$ cat src/rtl/dmem_arbiter.sv
// Two-master round-robin arbiter for the shared dmem/MMIO slave port.
// Grants are combinational; a master may hold the port under lock for up to MAX_LOCK cycles.
module dmem_arbiter #(
  parameter int DW       = 32,
  parameter int AW       = 32,
  parameter int MAX_LOCK = 8
) (
  input  logic          clk,
  input  logic          rst,
  input  logic          m0_req,
  input  logic          m0_we,
  input  logic          m0_lock,
  input  logic [AW-1:0] m0_a,
  input  logic [DW-1:0] m0_wd,
  output logic          m0_gnt,
  output logic          m0_stall,
  output logic [DW-1:0] m0_rd,
  input  logic          m1_req,
  input  logic          m1_we,
  input  logic          m1_lock,
  input  logic [AW-1:0] m1_a,
  input  logic [DW-1:0] m1_wd,
  output logic          m1_gnt,
  output logic [DW-1:0] m1_rd,
  output logic          s_we,
  output logic [AW-1:0] s_a,
  output logic [DW-1:0] s_wd,
  input  logic [DW-1:0] s_rd
);
  localparam int CW = $clog2(MAX_LOCK + 1);

  typedef enum logic [1:0] {NONE, OWN0, OWN1} owner_t;

  logic          prio;
  owner_t        owner;
  logic [CW-1:0] lock_cnt;
  logic          g0, g1, lk;
  logic [CW:0]   cnt_inc;

  // Owner keeps the port while it requests; otherwise plain round-robin.
  always_comb begin
    g0 = 1'b0;
    g1 = 1'b0;
    if (!rst) begin
      if (owner == OWN0 && m0_req)      g0 = 1'b1;
      else if (owner == OWN1 && m1_req) g1 = 1'b1;
      else if (m0_req && m1_req) begin
        g0 = ~prio;
        g1 = prio;
      end else begin
        g0 = m0_req;
        g1 = m1_req;
      end
    end
  end

  assign lk      = g0 ? m0_lock : m1_lock;
  assign cnt_inc = {1'b0, lock_cnt} + 1'b1;

  assign m0_gnt   = g0;
  assign m1_gnt   = g1;
  assign m0_stall = m0_req & ~g0;
  assign s_a      = g1 ? m1_a  : m0_a;
  assign s_wd     = g1 ? m1_wd : m0_wd;
  assign s_we     = (g0 & m0_we) | (g1 & m1_we);
  assign m0_rd    = s_rd;
  assign m1_rd    = s_rd;

  always_ff @(posedge clk) begin
    if (rst) begin
      prio     <= 1'b0;
      owner    <= NONE;
      lock_cnt <= '0;
    end else if (g0 || g1) begin
      prio <= g0;
      // Ownership ends once the lock limit is reached, so prio hands over to the competitor.
      if (lk && cnt_inc < (CW+1)'(MAX_LOCK)) begin
        owner    <= g0 ? OWN0 : OWN1;
        lock_cnt <= cnt_inc[CW-1:0];
      end else begin
        owner    <= NONE;
        lock_cnt <= '0;
      end
    end else begin
      owner    <= NONE;
      lock_cnt <= '0;
    end
  end
endmodule

$ cat config.mk
export PLATFORM = ihp-sg13g2
export DESIGN_NAME = dmem_arbiter
export DESIGN_NICKNAME = d
export VERILOG_FILES = /design/src/rtl/dmem_arbiter.sv
export SDC_FILE = /design/constraint.sdc
export NUM_CORES = 1
export LEC_CHECK = 0
export BUFFER_PORTS_ARGS = -buffer_cell sg13g2_buf_2
export CORE_ASPECT_RATIO = 2
export CORE_MARGIN = 20
export CORE_UTILIZATION = 31
export CTS_CLUSTER_SIZE = 4
export DETAILED_ROUTE_END_ITERATION = 8
export PLACE_DENSITY = 0.94
export SETUP_SLACK_MARGIN = 0.3
export SYNTH_ARGS = -nofsm -noshare
export SYNTH_HDL_FRONTEND = slang
export SYNTH_SLANG_ARGS = --single-unit
$ cat constraint.sdc
create_clock -name clk -period 2.7 [get_ports clk]
set_input_delay 0.54 -clock clk [delete_from_list [all_inputs] [get_ports clk]]
set_output_delay 0.54 -clock clk [all_outputs]
set_load 0.01 [all_outputs]
$ cat ihp-sg13g2_excerpts/config.mk
# Excerpt of ihp-sg13g2/config.mk
# A value set with ?= is a default, which the design's own settings replace.
export DONT_USE_CELLS += \
sg13g2_lgcp_1 \
sg13g2_sighold \
sg13g2_slgcp_1 \
sg13g2_dfrbp_2
export IO_PLACER_V ?= Metal2
export IO_PLACER_H ?= Metal3
export MIN_ROUTING_LAYER    ?= Metal2
export MAX_ROUTING_LAYER    ?= Metal5
$ cat ihp-sg13g2_excerpts/tech.lef
# Excerpt of ihp-sg13g2/lef/sg13g2_tech.lef
LAYER Metal2
  TYPE ROUTING ;
  DIRECTION VERTICAL ;
  PITCH 0.48 ;
  WIDTH 0.20 ;
END Metal2
LAYER Metal3
  TYPE ROUTING ;
  DIRECTION HORIZONTAL ;
  PITCH 0.42 ;
  WIDTH 0.20 ;
END Metal3
LAYER Metal4
  TYPE ROUTING ;
  DIRECTION VERTICAL ;
  PITCH 0.48 ;
  WIDTH 0.20 ;
END Metal4
LAYER Metal5
  TYPE ROUTING ;
  DIRECTION HORIZONTAL ;
  PITCH 0.42 ;
  WIDTH 0.20 ;
END Metal5
# Excerpt of ihp-sg13g2/lef/sg13g2_stdcell.lef
SITE CoreSite
  CLASS CORE ;
  SIZE 0.48 BY 3.78 ;
END CoreSite
$ cat ihp-sg13g2_excerpts/setRC.tcl
# Excerpt of ihp-sg13g2/setRC.tcl
# kohm/um and pF/um, for estimates until the routed wires are extracted.
set_layer_rc -layer Metal2 -resistance 2.53519E-03 -capacitance 1.69121E-04
set_layer_rc -layer Metal3 -resistance 1.54329E-03 -capacitance 1.82832E-04
set_layer_rc -layer Metal4 -resistance 6.31424E-04 -capacitance 1.66454E-04
set_layer_rc -layer Metal5 -resistance 6.84051E-04 -capacitance 8.57431E-05
set_wire_rc -signal -resistance 2.07259E-03 -capacitance 1.73072E-04
set_wire_rc -clock -resistance 2.48603E-03 -capacitance 1.44812E-04
$ cat ihp-sg13g2_excerpts/cells.lib
/* Excerpt of the cell library that the flow read, with its values unchanged. Cells: for some kinds
   of gate, the type with the most total area after synthesis of run 1. Some cells of the worst
   setup path after synthesis of run 1 are included. Delay tables are given for some arcs of that
   path, cut to the rows and columns near its slews and loads. Where several tables fit an arc's
   edges, the slowest sets its delay; tables that set no delay on this path are left out. Further
   tables are examples, with their first few index points only. Other cells, attributes and tables
   are omitted. */
/* ihp-sg13g2/lib/sg13g2_stdcell_typ_1p20V_25C.lib */
library (sg13g2_stdcell_typ_1p20V_25C) {
  delay_model : table_lookup;
  capacitive_load_unit (1,pf);
  leakage_power_unit : "1pW";
  time_unit : "1ns";
  voltage_unit : "1V";
  input_threshold_pct_fall : 50;
  input_threshold_pct_rise : 50;
  nom_temperature : 25;
  nom_voltage : 1.2;
  output_threshold_pct_fall : 50;
  output_threshold_pct_rise : 50;
  slew_lower_threshold_pct_fall : 20;
  slew_lower_threshold_pct_rise : 20;
  slew_upper_threshold_pct_fall : 80;
  slew_upper_threshold_pct_rise : 80;
  operating_conditions (sg13g2_stdcell_typ_1p20V_25C) {
    process : 1;
    temperature : 25;
    voltage : 1.2;
  }
  power_lut_template (POWER_7x7ds1) {
    variable_1 : input_transition_time;
    variable_2 : total_output_net_capacitance;
  }
  lu_table_template (TIMING_DELAY_7x7ds1) {
    variable_1 : input_net_transition;
    variable_2 : total_output_net_capacitance;
  }
  cell (sg13g2_a22oi_1) {
    area : 10.8486;
    pin (Y) {
      direction : "output";
      function : "!((A1*A2)+(B1*B2))";
      max_capacitance : 0.3;
      timing () {
        related_pin : "B1";
        timing_sense : negative_unate;
        timing_type : combinational;
        when : "(A1 * !A2)";
        cell_rise (TIMING_DELAY_7x7ds1) {
          index_1 ("0.0186, 0.0966, 0.174");
          index_2 ("0.001, 0.0234");
          values ( \
            "0.0570122, 0.189285", \
            "0.0875936, 0.225227", \
            "0.108453, 0.259634" \
          );
        }
      }
    }
    pin (A1) {
      direction : "input";
      capacitance : 0.00310361;
    }
    pin (A2) {
      direction : "input";
      capacitance : 0.00309569;
    }
    pin (B1) {
      direction : "input";
      capacitance : 0.00303787;
    }
    pin (B2) {
      direction : "input";
      capacitance : 0.00301539;
    }
  }
  cell (sg13g2_buf_1) {
    area : 7.2576;
    cell_leakage_power : 110.317;
    pin (X) {
      direction : "output";
      function : "A";
      max_capacitance : 0.3;
      internal_power () {
        related_pin : "A";
        rise_power (POWER_7x7ds1) {
          index_1 ("0.0186, 0.0966, 0.174");
          index_2 ("0.001, 0.0234, 0.039");
          values ( \
            "0.00571442, 0.00612442, 0.00611389", \
            "0.00544305, 0.00577911, 0.00585591", \
            "0.00548104, 0.00572757, 0.00573619" \
          );
        }
      }
    }
    pin (A) {
      direction : "input";
      capacitance : 0.00226339;
    }
  }
  cell (sg13g2_buf_2) {
    area : 9.072;
    pin (X) {
      direction : "output";
      function : "A";
      max_capacitance : 0.6;
      timing () {
        related_pin : "A";
        timing_sense : positive_unate;
        timing_type : combinational;
        cell_rise (TIMING_DELAY_7x7ds1) {
          index_1 ("0.0186, 0.0966, 0.174");
          index_2 ("0.001, 0.0468, 0.078");
          values ( \
            "0.0560683, 0.126202, 0.169967", \
            "0.0935084, 0.164723, 0.20844", \
            "0.117733, 0.190429, 0.234213" \
          );
        }
      }
    }
    pin (A) {
      direction : "input";
      capacitance : 0.00261926;
    }
  }
  cell (sg13g2_dfrbpq_1) {
    area : 48.9888;
    cell_leakage_power : 510.516;
    pin (Q) {
      direction : "output";
      function : "IQ";
      max_capacitance : 0.3;
    }
    pin (CLK) {
      direction : "input";
      capacitance : 0.00276968;
    }
    pin (D) {
      direction : "input";
      capacitance : 0.00141962;
    }
    pin (RESET_B) {
      direction : "input";
      capacitance : 0.00508666;
    }
    ff (IQ,IQN) {
      clear : "RESET_B'";
      clocked_on : "CLK";
      next_state : "D";
    }
  }
  cell (sg13g2_inv_1) {
    area : 5.4432;
    pin (Y) {
      direction : "output";
      function : "!(A)";
      max_capacitance : 0.3;
      timing () {
        related_pin : "A";
        timing_sense : negative_unate;
        timing_type : combinational;
        cell_rise (TIMING_DELAY_7x7ds1) {
          index_1 ("0.0186, 0.0966, 0.174");
          index_2 ("0.001, 0.0234, 0.039");
          values ( \
            "0.0205647, 0.0848969, 0.128137", \
            "0.0398334, 0.127379, 0.172342", \
            "0.0494593, 0.16103, 0.211237" \
          );
        }
      }
    }
    pin (A) {
      direction : "input";
      capacitance : 0.00286745;
    }
  }
  cell (sg13g2_mux2_1) {
    area : 18.144;
    cell_leakage_power : 246.339;
    pin (X) {
      direction : "output";
      function : "(!S*A0)+(S*A1)";
      max_capacitance : 0.3;
      internal_power () {
        related_pin : "S";
        rise_power (POWER_7x7ds1) {
          index_1 ("0.0186, 0.0966");
          index_2 ("0.001, 0.0234, 0.039");
          values ( \
            "0.00907677, 0.00945737, 0.00948487", \
            "0.00898543, 0.00934673, 0.00940513" \
          );
        }
      }
    }
    pin (A0) {
      direction : "input";
      capacitance : 0.00278055;
    }
    pin (A1) {
      direction : "input";
      capacitance : 0.00288461;
    }
    pin (S) {
      direction : "input";
      capacitance : 0.00505031;
    }
  }
  cell (sg13g2_nand2b_1) {
    area : 9.072;
    cell_leakage_power : 128.618;
    pin (Y) {
      direction : "output";
      function : "!(!A_N*B)";
      max_capacitance : 0.3;
      timing () {
        related_pin : "B";
        timing_sense : negative_unate;
        timing_type : combinational;
        cell_fall (TIMING_DELAY_7x7ds1) {
          index_1 ("0.0186, 0.0966");
          index_2 ("0.001, 0.0234");
          values ( \
            "0.0378554, 0.132506", \
            "0.0611691, 0.167966" \
          );
        }
      }
    }
    pin (A_N) {
      direction : "input";
      capacitance : 0.00224218;
    }
    pin (B) {
      direction : "input";
      capacitance : 0.00302537;
    }
  }
  cell (sg13g2_nor2b_1) {
    area : 9.072;
    pin (Y) {
      direction : "output";
      function : "!(A+!B_N)";
      max_capacitance : 0.3;
      timing () {
        related_pin : "B_N";
        timing_sense : positive_unate;
        timing_type : combinational;
        cell_fall (TIMING_DELAY_7x7ds1) {
          index_1 ("0.0186, 0.0966");
          index_2 ("0.001, 0.0234");
          values ( \
            "0.0589287, 0.112919", \
            "0.0923238, 0.147495" \
          );
        }
      }
    }
    pin (A) {
      direction : "input";
      capacitance : 0.00292348;
    }
    pin (B_N) {
      direction : "input";
      capacitance : 0.00226593;
    }
  }
}
* The excerpt's cells in the synthesized netlist of run 1
** Cells by type
- mux2_1 :: count 64, area of all instances 1161.2 um2
- buf_1 :: count 64, area of all instances 464.5 um2
- dfrbpq_1 :: count 7, area of all instances 342.9 um2
- nand2b_1 :: count 6, area of all instances 54.4 um2
- nor2b_1 :: count 5, area of all instances 45.4 um2
- a22oi_1 :: count 2, area of all instances 21.7 um2
- buf_2 :: count 2, area of all instances 18.1 um2
- inv_1 :: count 3, area of all instances 16.3 um2
- other types (13) :: count 22, area of all instances 281.2 um2
- total :: count 175, area of all instances 2405.8 um2

* Cell delays on the worst setup path before layout of run 1
No wires, ideal clock.
** Start of the path
- Kind :: in2out
- Arrival at the input port :: 0.5400 ns
** Arc by arc
- nor2b_1 :: arc B_N -> Y, edge in and out fall -> fall, input transition 0.0000 ns, fanout 1, load capacitance 0.0029 pF, arc delay 0.0555 ns
- a22oi_1 :: arc B1 -> Y, edge in and out fall -> rise, input transition 0.0230 ns, fanout 1, load capacitance 0.0031 pF, arc delay 0.0714 ns
- nand2b_1 :: arc B -> Y, edge in and out rise -> fall, input transition 0.0673 ns, fanout 4, load capacitance 0.0117 pF, arc delay 0.1014 ns
- inv_1 :: arc A -> Y, edge in and out fall -> rise, input transition 0.0839 ns, fanout 3, load capacitance 0.0140 pF, arc delay 0.0854 ns
- buf_2 :: arc A -> X, edge in and out rise -> rise, input transition 0.0744 ns, fanout 10, load capacitance 0.0559 pF, arc delay 0.1665 ns
- mux2_1 :: arc S -> X, edge in and out rise -> fall, input transition 0.1226 ns, fanout 1, load capacitance 0.0100 pF, arc delay 0.2056 ns
** At the end point
- Arrival :: 1.2259 ns
- Required time :: 2.1600 ns
- Setup slack :: 0.9341 ns

==> run summary, run 1 <==
Power Dens Cells = 118 mW/mm^2
Via density = 4.99
CTS clk-pin slew, worst paths = 0.03 ns
Buf/Inv on CP = 5
Worst-Skew Late Latency = 0.16 ns
Layout Utilization = 51.4%
Share of the synthesized area in the top cell type = 48.3%
Crit. End Element = output port
Ranking of synthesized cells by area = mux2_1, buf_1, dfrbpq_1, buf_8, nand2b_1
Sw frac = 26.8%
Max cap viols = 0
Slew headroom = 84.9%
P_leak = 0.261 uW
RSZ-0062 raised after global routing = false
Mapped Area = 0.00241 mm^2
Class of the worst hold path = reg -> reg
I/O pins = 300
#FFs+latches synth = 7
Worst Max-Slew Pin Slew = 0.379 ns
First-pass GRT wire length = 15,200 um
Hold Slack = 0.285 ns
Synth Flop Type = dfrbpq_1
Initial antenna violation count = 0
Design Power = 452 uW
Worst Path Max Fanout = 8
CP max-delay cell = mux2_1
DRC viols = 0
Crit-path cells = buf_2 -> nor2b_1 -> a22oi_1 -> nand2b_1 -> inv_1 -> buf_2 -> buf_2 -> mux2_1 -> buf_2
Fraction of power consumed by sequential logic = 32.3%
Tap Count = 0
Clk pwr share = 15.1%
CP dominant cell by count = buf_2
GRT overflow = 0
CTS tree = built
# hold bufs at CTS = 0
Mapped Cells = 175
Net Switching = 121 uW
HPWL Detailed = 10,400 um
Die height = 165 um
Post-synth top area cell = mux2_1
Sink Count = 7
Placer Congestion = 0.652
Top cells by count, synth = buf_1, mux2_1, dfrbpq_1
Detailed Route WL = 11,300 um
Placed Instances = 327
VDD IR max = 1.57 mV
Share of cells above drive strength 1 = 63.1%
Post-CTS Resized = 0
Comb power frac = 52.6%
Tcrit/Tclk final = 82.8%
Row count = 32
Final setup vio count = 0
Die W = 102 um
GRT Total Usage = 8.75%
Outcome = complete, no violations
Max clock buf depth = 2
DRT antenna net count = 0
Drt wl/cell = 34.0 um
Largest net degree at the start of global routing = 9
Seq/Total Area, Yosys = 14.3%
Max-fanout violation count = 0
Fmax achieved = 447 MHz
Initial DRC Count = 74
Pre-antenna DRT Iters = 4
Crit path kind = in -> out
Post-synthesis cell type count = 21
Required @ worst endpoint = 2.16 ns
Startpoint types = input pin
Fin nets = 500
Final slew viol count = 0
Port Buf Inserts = 203
Max Clock Skew = 0.00164 ns
Endpoints failing hold = 0
Vias in the first global route = 1,802
Synthesis Warnings = 1
Number of H-tree levels = 1
Vias = 1,651
Area grow syn2layout = 59.9%
Post-Syn Area per Cell = 13.7 um^2
Post-CTS setup buffers = 0
ANT cells = 0
Clk Tree Root Cell = buf_4
Power Internal = 331 uW
Tmin final = 2.24 ns
CORE AREA = 0.00749 mm^2
Starting Density = 32.1%
Final cell count without fillers = 331
CP max stage delay = 0.19 ns
Number of CTS-inserted buffers = 3
Die area = 0.0168 mm^2
Cell family with most CP delay = buffers and inverters
Setup TNS = 0 ns
CP Data Arrival Time = 1.70 ns
[layout by cell type (no fill, tap or decap), types with 2 or more instances in the layout]
cell / instances
dfrbpq_1: 7
tiehi: 7
inv_1: 4
nor3_1: 4
nand2_1: 3
nand2b_1: 6
nor2b_1: 5
a22oi_1: 2
buf_1: 11
mux2_1: 64
buf_2: 206
buf_4: 3
[logic make-up (layout without fill, tap and decap cells)]
kind of cell,count (synthesis),in the layout,share of synthesized area (%)
buffers and inverters,74,224,25.6
multiplexers,64,64,48.3
AND/OR/NAND/NOR,21,21,7.62
flip-flops,7,7,14.3
AO/OA/AOI/OAI,5,5,2.41
other,2,8,0.603
XOR/XNOR,2,2,1.21
[worst paths after layout]
path                                             start  cells past startpoint                     end  slack, ns
worst max-delay path                            m0_req                      9                s_wd[25]       0.46
worst min-delay path            lock_cnt[3]$_SDFF_PP0_                      1  lock_cnt[0]$_SDFF_PP0_       0.28
worst max register to register     owner[0]$_SDFF_PP0_                      8  lock_cnt[1]$_SDFF_PP0_       1.33
worst min register to register  lock_cnt[3]$_SDFF_PP0_                      1  lock_cnt[0]$_SDFF_PP0_       0.28
[metrics by stage]
step | worst slack [ns] | area, um^2
final | 0.465 | 3850
after global routing | 0.363 | 3850
after CTS | 0.467 | 3850
after detailed placement | 0.467 | 3800
after global placement | 0.542 | 3800
after floorplan | 0.934 | 2450
[power by group through the flow]
stage               Sequential [uW]  Combinational, uW  Clock (uW)
finish                          146                238        68.2
global route                    146                254        74.9
CTS                             146                239        69.4
detailed placement              148                238           0
global placement                147                231           0
floorplan                       147                138           0
[flip-flops by register name, indices dropped and copies added (netlist names)]
register,flops
owner,2
prio,1
lock_cnt,4
[worst register-to-register path, stage delays in order, from the launching register on]
cell and delay [ns]:
dfrbpq_1 0.20, nand2b_1 0.10, a22oi_1 0.08, nand2b_1 0.13, inv_1 0.17, buf_2 0.16, buf_1 0.14, a22oi_1 0.12
nor3_1 0.13
[area by class of cell]
| cell class | instances | area, um^2 |
|---|---|---|
| tie cells | 8 | 58.1 |
| multi-input cells | 92 | 1430 |
| clock buffers | 3 | 43.5 |
| fillers | 439 | 3640 |
| flip-flops and latches | 7 | 343 |
| repair buffers | 217 | 1950 |
| clock inverters | 1 | 5.44 |
| inverters | 3 | 16.3 |
[metal layers]
layer / GRT usage (%) / up-vias / wire [um]
Metal5: 0 / - / 0
Metal4: 0 / 0 / 97
Metal3: 15.4 / 21 / 5500
Metal2: 20.2 / 792 / 5660
Metal1: - / 838 / -
No activity file was read; power rests on OpenSTA's default activity.
==> run 2: changes to the inputs <==
Settings changed: CORE_UTILIZATION 31 to 28, PLACE_DENSITY 0.94 to 0.87.
Clock period 2.7 ns to 2.15 ns, I/O delays scaled along.
==> run 2 against run 1 <==
Effect of this change:
- global-route usage shrank 0.52 points
- first-iteration DRC count decreased by 12%
- clock skew grew 0.00050 ns
- critical path type unchanged
- highest routed layer unchanged
- sequential power increased by 26%
- worst setup slack lost 0.14 ns
- count of clock-buffer cells in the layout unchanged
- total power grew 27%
==> run summary, run 2 (synthesis gave the netlist of run 1 again) <==
Outcome = complete, no violations (unchanged)
Max-fanout violation count = 0 (unchanged)
Fin nets = 498 (was 500)
Final setup vio count = 0 (unchanged)
Via density = 5.10 (was 4.99)
Placer Congestion = 0.658 (was 0.652)
Tap Count = 0 (unchanged)
Buf/Inv on CP = 5 (unchanged)
Most frequent cells in the layout = buf_2, mux2_1, buf_4, dfrbpq_1, tiehi (was buf_2, mux2_1, buf_1, dfrbpq_1, tiehi)
Worst-Skew Late Latency = 0.16 ns (about the same)
Max cap viols = 0 (unchanged)
Sink Count = 7 (unchanged)
Max clock buf depth = 2 (unchanged)
Max reg flops = 4 (unchanged)
Worst Path Max Fanout = 7 (was 8)
DRC viols = 0 (unchanged)
CTS tree = built (unchanged)
Reg2reg path depth = 7 (was 8)
Multi-input gate area = 0.00143 mm^2 (unchanged)
CP max-delay cell = mux2_1 (unchanged)
Crit path kind = in -> out (unchanged)
CORE AREA = 0.00814 mm^2 (was 0.00749 mm^2)
Hold Path Stages = 1 (unchanged)
Area grow syn2layout = 62.8% (was 59.9%)
Fill cell instance count of the final layout = 493 (was 439)
I/O pins = 300 (unchanged)
Clk Tree Root Cell = buf_4 (unchanged)
Required @ worst endpoint = 1.72 ns (was 2.16 ns)
First-pass GRT wire length = 15,300 um (was 15,200 um)
Initial DRC Count = 65 (was 74)
Die height = 171 um (was 165 um)
WL Metal3 = 6060 um (was 5500 um)
CP dominant cell by count = buf_2 (unchanged)
Top reg by flops = lock_cnt (unchanged)
Number of CTS-inserted buffers = 3 (unchanged)
Largest net degree at the start of global routing = 9 (unchanged)
Initial antenna violation count = 0 (unchanged)
Commonest non-fill, non-tap cell in the layout = buf_2 (unchanged)
ANT cells = 0 (unchanged)
Hold endpoint = lock_cnt[1]$_SDFF_PP0_ (was lock_cnt[0]$_SDFF_PP0_)
Dpl cell area = 0.00379 mm^2 (was 0.00380 mm^2)
CP max stage delay = 0.17 ns (was 0.19 ns)
Worst r2r dst = lock_cnt[2]$_SDFF_PP0_ (was lock_cnt[1]$_SDFF_PP0_)
Slew headroom = 83.4% (was 84.9%)
Share of cells above drive strength 1 = 66.0% (was 63.1%)
Startpoint of the worst hold path = lock_cnt[3]$_SDFF_PP0_ (unchanged)
Final Cell Area = 0.00392 mm^2 (was 0.00385 mm^2)
CP Data Arrival Time = 1.40 ns (was 1.70 ns)
Metal2 wire length = 5170 um (was 5660 um)
Crit-path cells = buf_2 -> nor2b_1 -> a22oi_1 -> nand2b_1 -> inv_2 -> buf_4 -> buf_1 -> mux2_1 -> buf_2 (was buf_2 -> nor2b_1 -> a22oi_1 -> nand2b_1 -> inv_1 -> buf_2 -> buf_2 -> mux2_1 -> buf_2)
Endpoints failing hold = 0 (unchanged)
CTS clk-pin slew, worst paths = 0.03 ns (about the same)
Power Dens Cells = 147 mW/mm^2 (was 118 mW/mm^2)
DRT antenna net count = 0 (unchanged)
Detailed Route WL = 11,400 um (was 11,300 um)
Largest regs = lock_cnt x4, owner x2, prio x1 (unchanged)
RSZ-0062 raised after global routing = true (was false)
Row count = 33 (was 32)
Tmin final = 1.83 ns
HPWL Detailed = 10,400 um (about the same)
Startpoint types = input pin (unchanged)
Class of the worst hold path = reg -> reg (unchanged)
Crit. End Element = output port (unchanged)
Fmax achieved = 547 MHz
Reg area = 343 um^2 (unchanged)
Die W = 106 um (was 102 um)
P_leak = 0.298 uW (was 0.261 uW)
Number of H-tree levels = 1 (unchanged)
Starting Density = 29.5% (was 32.1%)
Vias in the first global route = 1,760 (was 1,802)
DR WL Metal4 = 149 um (was 97 um)
Vias = 1,678 (was 1,651)
R2R Setup Slk = 1.00 ns (was 1.33 ns)
Max Clock Skew = 0.00214 ns (was 0.00164 ns)
Drt wl/cell = 34.6 um (was 34.0 um)
VDD IR max = 1.36 mV (was 1.57 mV)
Die area = 0.0181 mm^2 (was 0.0168 mm^2)
Cell family with most CP delay = buffers and inverters (unchanged)
Final slew viol count = 0 (unchanged)
Reg2Reg Launch Point = owner[0]$_SDFF_PP0_ (unchanged)
GRT Total Usage = 8.23% (was 8.75%)
Tcrit/Tclk final = 85.1%
Worst Max-Slew Pin Slew = 0.416 ns (was 0.379 ns)
Setup TNS = 0 ns (unchanged)
Port Buf Inserts = 203 (unchanged)
GRT overflow = 0 (unchanged)
Pre-antenna DRT Iters = 4 (unchanged)
run 2: worst max-delay path by stage:
stage | cells past startpoint | from | slack, ns | to
4_1_cts | 9 | m0_req | 0.30 | s_wd[3]
3_3_place_gp | 9 | m0_req | 0.25 | s_wd[5]
5_1_grt | 9 | m0_req | 0.29 | s_wd[5]
2_1_floorplan | 6 | m0_req | 0.60 | s_wd[17]
3_5_place_dp | 9 | m0_req | 0.20 | s_wd[3]
6_report | 9 | m0_req | 0.32 | s_wd[27]
run 2: routing by layer:
metal	global-route usage (%)	part of all wire, %
Metal2	17.8	45
Metal5	0	0
Metal4	0	1.3
Metal3	15.3	53
run 2: final cells by class:
cell class | instances | share of cell area, %
clock buffer | 3 | 1.11
clock inverter | 1 | 0.139
inverter | 3 | 0.463
multi-input combinational | 92 | 36.5
sequential | 7 | 8.75
tie | 8 | 1.48
timing repair buffer | 215 | 51.5
run 2: metrics by stage:
step | power, uW | util (%) | hold slack [ns] | worst slack, ns | std cells
finish | 575 | 48.1 | 0.290 | 0.321 | 329
global route | 602 | 48.1 | 0.308 | 0.286 | 329
CTS | 573 | 47.7 | 0.290 | 0.303 | 329
detailed placement | 484 | 46.5 | 0.279 | 0.201 | 324
global placement | 476 | 46.5 | 0.273 | 0.248 | 324
floorplan | 358 | - | 0.259 | 0.604 | 181
run 2: worst register-to-register path: stages (launching register included):
cell and delay [ns]:
dfrbpq_1 0.20, nand2b_1 0.11, a22oi_1 0.10, nand2b_1 0.12, inv_2 0.08, buf_2 0.14
a22oi_1 0.12, nor3_1 0.14
run 2: power by group:
part | total (uW) | switching [uW] | internal (uW)
sequential | 184 | 2.51 | 181
clock | 83.8 | 31.2 | 52.3
combinational | 308 | 118 | 190
total | 575 | 151 | 424
run 2: what timing repair did:
action,CTS,global route
hold buffers,0,0
hold endpoints to repair,0,0
setup buffers,1,0
setup endpoints to repair,42,49
gates resized for setup,7,6
==> run 3: changes to the inputs <==
Settings changed: ABC_AREA set to 1, CORE_UTILIZATION 28 to 29, CTS_BUF_LIST set to sg13g2_buf_16, PLACE_DENSITY 0.87 to 0.89.
==> run 3 against run 2 <==
Effect of this change:
- global-route usage down 0.50 points
- wire length fell by 5.6%
- sequential share of layout area is 0.16 points lower
- largest cell class unchanged
- utilization rose by 1.6 points
- die area down 2.2%
- sequential power about the same
- clock skew is 0.00051 ns lower
- area after synthesis is 0.23% higher
- combinational power about the same
- largest power group unchanged
- count of clock-buffer cells in the layout is the same
- synthesized cell count up 6.3%
==> run summary, run 3 <==
Outcome = complete, no violations (unchanged)
Die height = 169 um (was 171 um)
GRT Total Usage = 7.73% (was 8.23%)
Clk pwr share = 34.2% (was 14.6%)
Tap Count = 0 (unchanged)
Post-synthesis cell type count = 19 (was 21)
Comb power frac = 41.1% (was 53.5%)
Required @ worst endpoint = 1.72 ns (about the same)
Pre-antenna DRT Iters = 4 (unchanged)
Row count = 33 (unchanged)
P_leak = 0.286 uW (was 0.298 uW)
Die W = 104 um (was 106 um)
Largest net degree at the start of global routing = 9 (unchanged)
Post-CTS setup buffers = 0 (was 1)
Fin nets = 508 (was 498)
Net Switching = 175 uW (was 151 uW)
Fmax achieved = 562 MHz (was 547 MHz)
Starting Density = 30.1% (was 29.5%)
Cell family with most CP delay = buffers and inverters (unchanged)
Seq/Total Area, Yosys = 14.2% (was 14.3%)
Crit-path cells = buf_2 -> nand2_1 -> nand2_1 -> nand2_1 -> nand2_2 -> buf_4 -> buf_2 -> mux2_1 -> buf_2 (was buf_2 -> nor2b_1 -> a22oi_1 -> nand2b_1 -> inv_2 -> buf_4 -> buf_1 -> mux2_1 -> buf_2)
Detailed Route WL = 10,700 um (was 11,400 um)
Final setup vio count = 0 (unchanged)
Worst Max-Slew Pin Slew = 0.205 ns (was 0.416 ns)
Class of the worst hold path = reg -> reg (unchanged)
Share of cells above drive strength 1 = 63.1% (was 66.0%)
Mapped Area = 0.00241 mm^2 (about the same)
Final Cell Area = 0.00399 mm^2 (was 0.00392 mm^2)
Post-Syn Area per Cell = 13.0 um^2 (was 13.7 um^2)
#FFs+latches synth = 7 (unchanged)
Power Dens Cells = 188 mW/mm^2 (was 147 mW/mm^2)
Initial DRC Count = 34 (was 65)
Endpoints failing hold = 0 (unchanged)
Design Power = 751 uW (was 575 uW)
Tcrit/Tclk final = 82.8% (was 85.1%)
Power Internal = 575 uW (was 424 uW)
I/O pins = 300 (unchanged)
CP Data Arrival Time = 1.35 ns (was 1.40 ns)
Most frequent cells in the layout = buf_2, mux2_1, nand2_1, inv_1 (was buf_2, mux2_1, buf_4, dfrbpq_1, tiehi)
Area grow syn2layout = 65.5% (was 62.8%)
HPWL Detailed = 9810 um (was 10,400 um)
Metal2 wire length = 5820 um (was 5170 um)
CTS clk-pin slew, worst paths = 0.02 ns (was 0.03 ns)
CORE AREA = 0.00802 mm^2 (was 0.00814 mm^2)
Dpl cell area = 0.00383 mm^2 (was 0.00379 mm^2)
Fill cell instance count of the final layout = 483 (was 493)
Max clock buf depth = 2 (unchanged)
Max reg flops = 4 (unchanged)
Share of the synthesized area in the top cell type = 48.2% (was 48.3%)
Clk Tree Root Cell = buf_16 (was buf_4)
Number of H-tree levels = 1 (unchanged)
Final slew viol count = 0 (unchanged)
First-pass GRT wire length = 14,100 um (was 15,300 um)
Post-synth top area cell = mux2_1 (unchanged)
Die area = 0.0177 mm^2 (was 0.0181 mm^2)
Worst Path Max Fanout = 8 (was 7)
CP max stage delay = 0.20 ns (was 0.17 ns)
Max cap viols = 0 (unchanged)
Max Clock Skew = 0.00163 ns (was 0.00214 ns)
Setup TNS = 0 ns (unchanged)
GRT overflow = 0 (unchanged)
Fraction of power consumed by sequential logic = 24.8% (was 31.9%)
Initial antenna violation count = 0 (unchanged)
Worst-Skew Late Latency = 0.12 ns (was 0.16 ns)
Sw frac = 23.4% (was 26.3%)
Commonest non-fill, non-tap cell in the layout = buf_2 (unchanged)
CP max-delay cell = mux2_1 (unchanged)
R2R Setup Slk = 1.02 ns (was 1.00 ns)
Top reg by flops = lock_cnt (unchanged)
Synth Flop Type = dfrbpq_1 (unchanged)
Placer Congestion = 0.626 (was 0.658)
Number of CTS-inserted buffers = 3 (unchanged)
Port Buf Inserts = 203 (unchanged)
Synthesis Warnings = 1 (unchanged)
Vias in the first global route = 1,597 (was 1,760)
Max-fanout violation count = 0 (unchanged)
Startpoint types = input pin (unchanged)
Largest regs = lock_cnt x4, owner x2, prio x1 (unchanged)
Drt wl/cell = 31.7 um (was 34.6 um)
DRT antenna net count = 0 (unchanged)
Slew headroom = 91.8% (was 83.4%)
DRC viols = 0 (unchanged)
Buf/Inv on CP = 4 (was 5)
Via density = 4.86 (was 5.10)
Crit path kind = in -> out (unchanged)
Tmin final = 1.78 ns (was 1.83 ns)
Crit. End Element = output port (unchanged)
WL Metal3 = 4770 um (was 6060 um)
DR WL Metal4 = 148 um (was 149 um)
Sink Count = 7 (unchanged)
Vias = 1,646 (was 1,678)
ANT cells = 0 (unchanged)
VDD IR max = 4.23 mV (was 1.36 mV)
Top cells by count, synth = buf_1, mux2_1, nand2_1 (was buf_1, mux2_1, dfrbpq_1)
Ranking of synthesized cells by area = mux2_1, buf_1, dfrbpq_1, nand2_1, nor2_1 (was mux2_1, buf_1, dfrbpq_1, buf_8, nand2b_1)
CTS tree = built (unchanged)
Mapped Cells = 186 (was 175)
RSZ-0062 raised after global routing = true (unchanged)
## run 3: final cells by class
type | count | area, um^2 | share of cell area, %
clock buffer | 3 | 136 | 3.41
timing repair buffer | 214 | 1960 | 49.0
sequential | 7 | 343 | 8.59
clock inverter | 1 | 5.44 | 0.136
tie | 8 | 58.1 | 1.46
inverter | 8 | 43.5 | 1.09
multi-input combinational | 98 | 1450 | 36.3
## run 3: metrics by stage
step	utilization [%]	setup slack (ns)	std cells	hold WS, ns
floorplan	-	0.710	192	0.264
global placement	47.8	0.343	335	0.275
detailed placement	47.8	0.311	335	0.300
CTS	49.5	0.305	339	0.306
global route	49.7	0.297	339	0.322
finish	49.7	0.370	339	0.304
## run 3: path summary, 6_finish.rpt
path                                             start                     end  depth (start not counted)
worst min-delay path            lock_cnt[0]$_SDFF_PP0_  lock_cnt[0]$_SDFF_PP0_                          1
worst max register to register     owner[0]$_SDFF_PP0_  lock_cnt[2]$_SDFF_PP0_                          8
worst min register to register  lock_cnt[0]$_SDFF_PP0_  lock_cnt[0]$_SDFF_PP0_                          1
worst max-delay path                            m0_req                 s_a[30]                          9
## run 3: cell families after synthesis
| logic type | share of synthesized area (%) |
|---|---|
| buffers and inverters | 25.1 |
| and+or+nand+nor | 9.56 |
| other | 0.602 |
| DFF | 14.2 |
| xor gates and xnor gates | 1.20 |
| muxes | 48.2 |
| AOI/OAI and AO/OA | 1.13 |
## run 3: metal layers
layer / part of all wire (%) / up-vias / GRT usage [%]
Metal5: 0 / - / 0
Metal4: 1.4 / 0 / 0.278
Metal3: 44 / 11 / 11.6
Metal2: 54 / 778 / 20.2
Metal1: - / 857 / -
## run 3: repair_timing
| item | 4_1_cts | 5_1_grt |
|---|---|---|
| resized for setup | 0 | 4 |
| hold buffers | 0 | 0 |
| setup endpoints to repair | 0 | 22 |
## run 3: power by group through the flow
stage	clock network [uW]	registers, uW	logic, uW
final	256	186	308
after global routing	265	186	330
after CTS	260	186	308
after detailed placement	0	187	307
after global placement	0	187	300
after floorplan	0	186	177
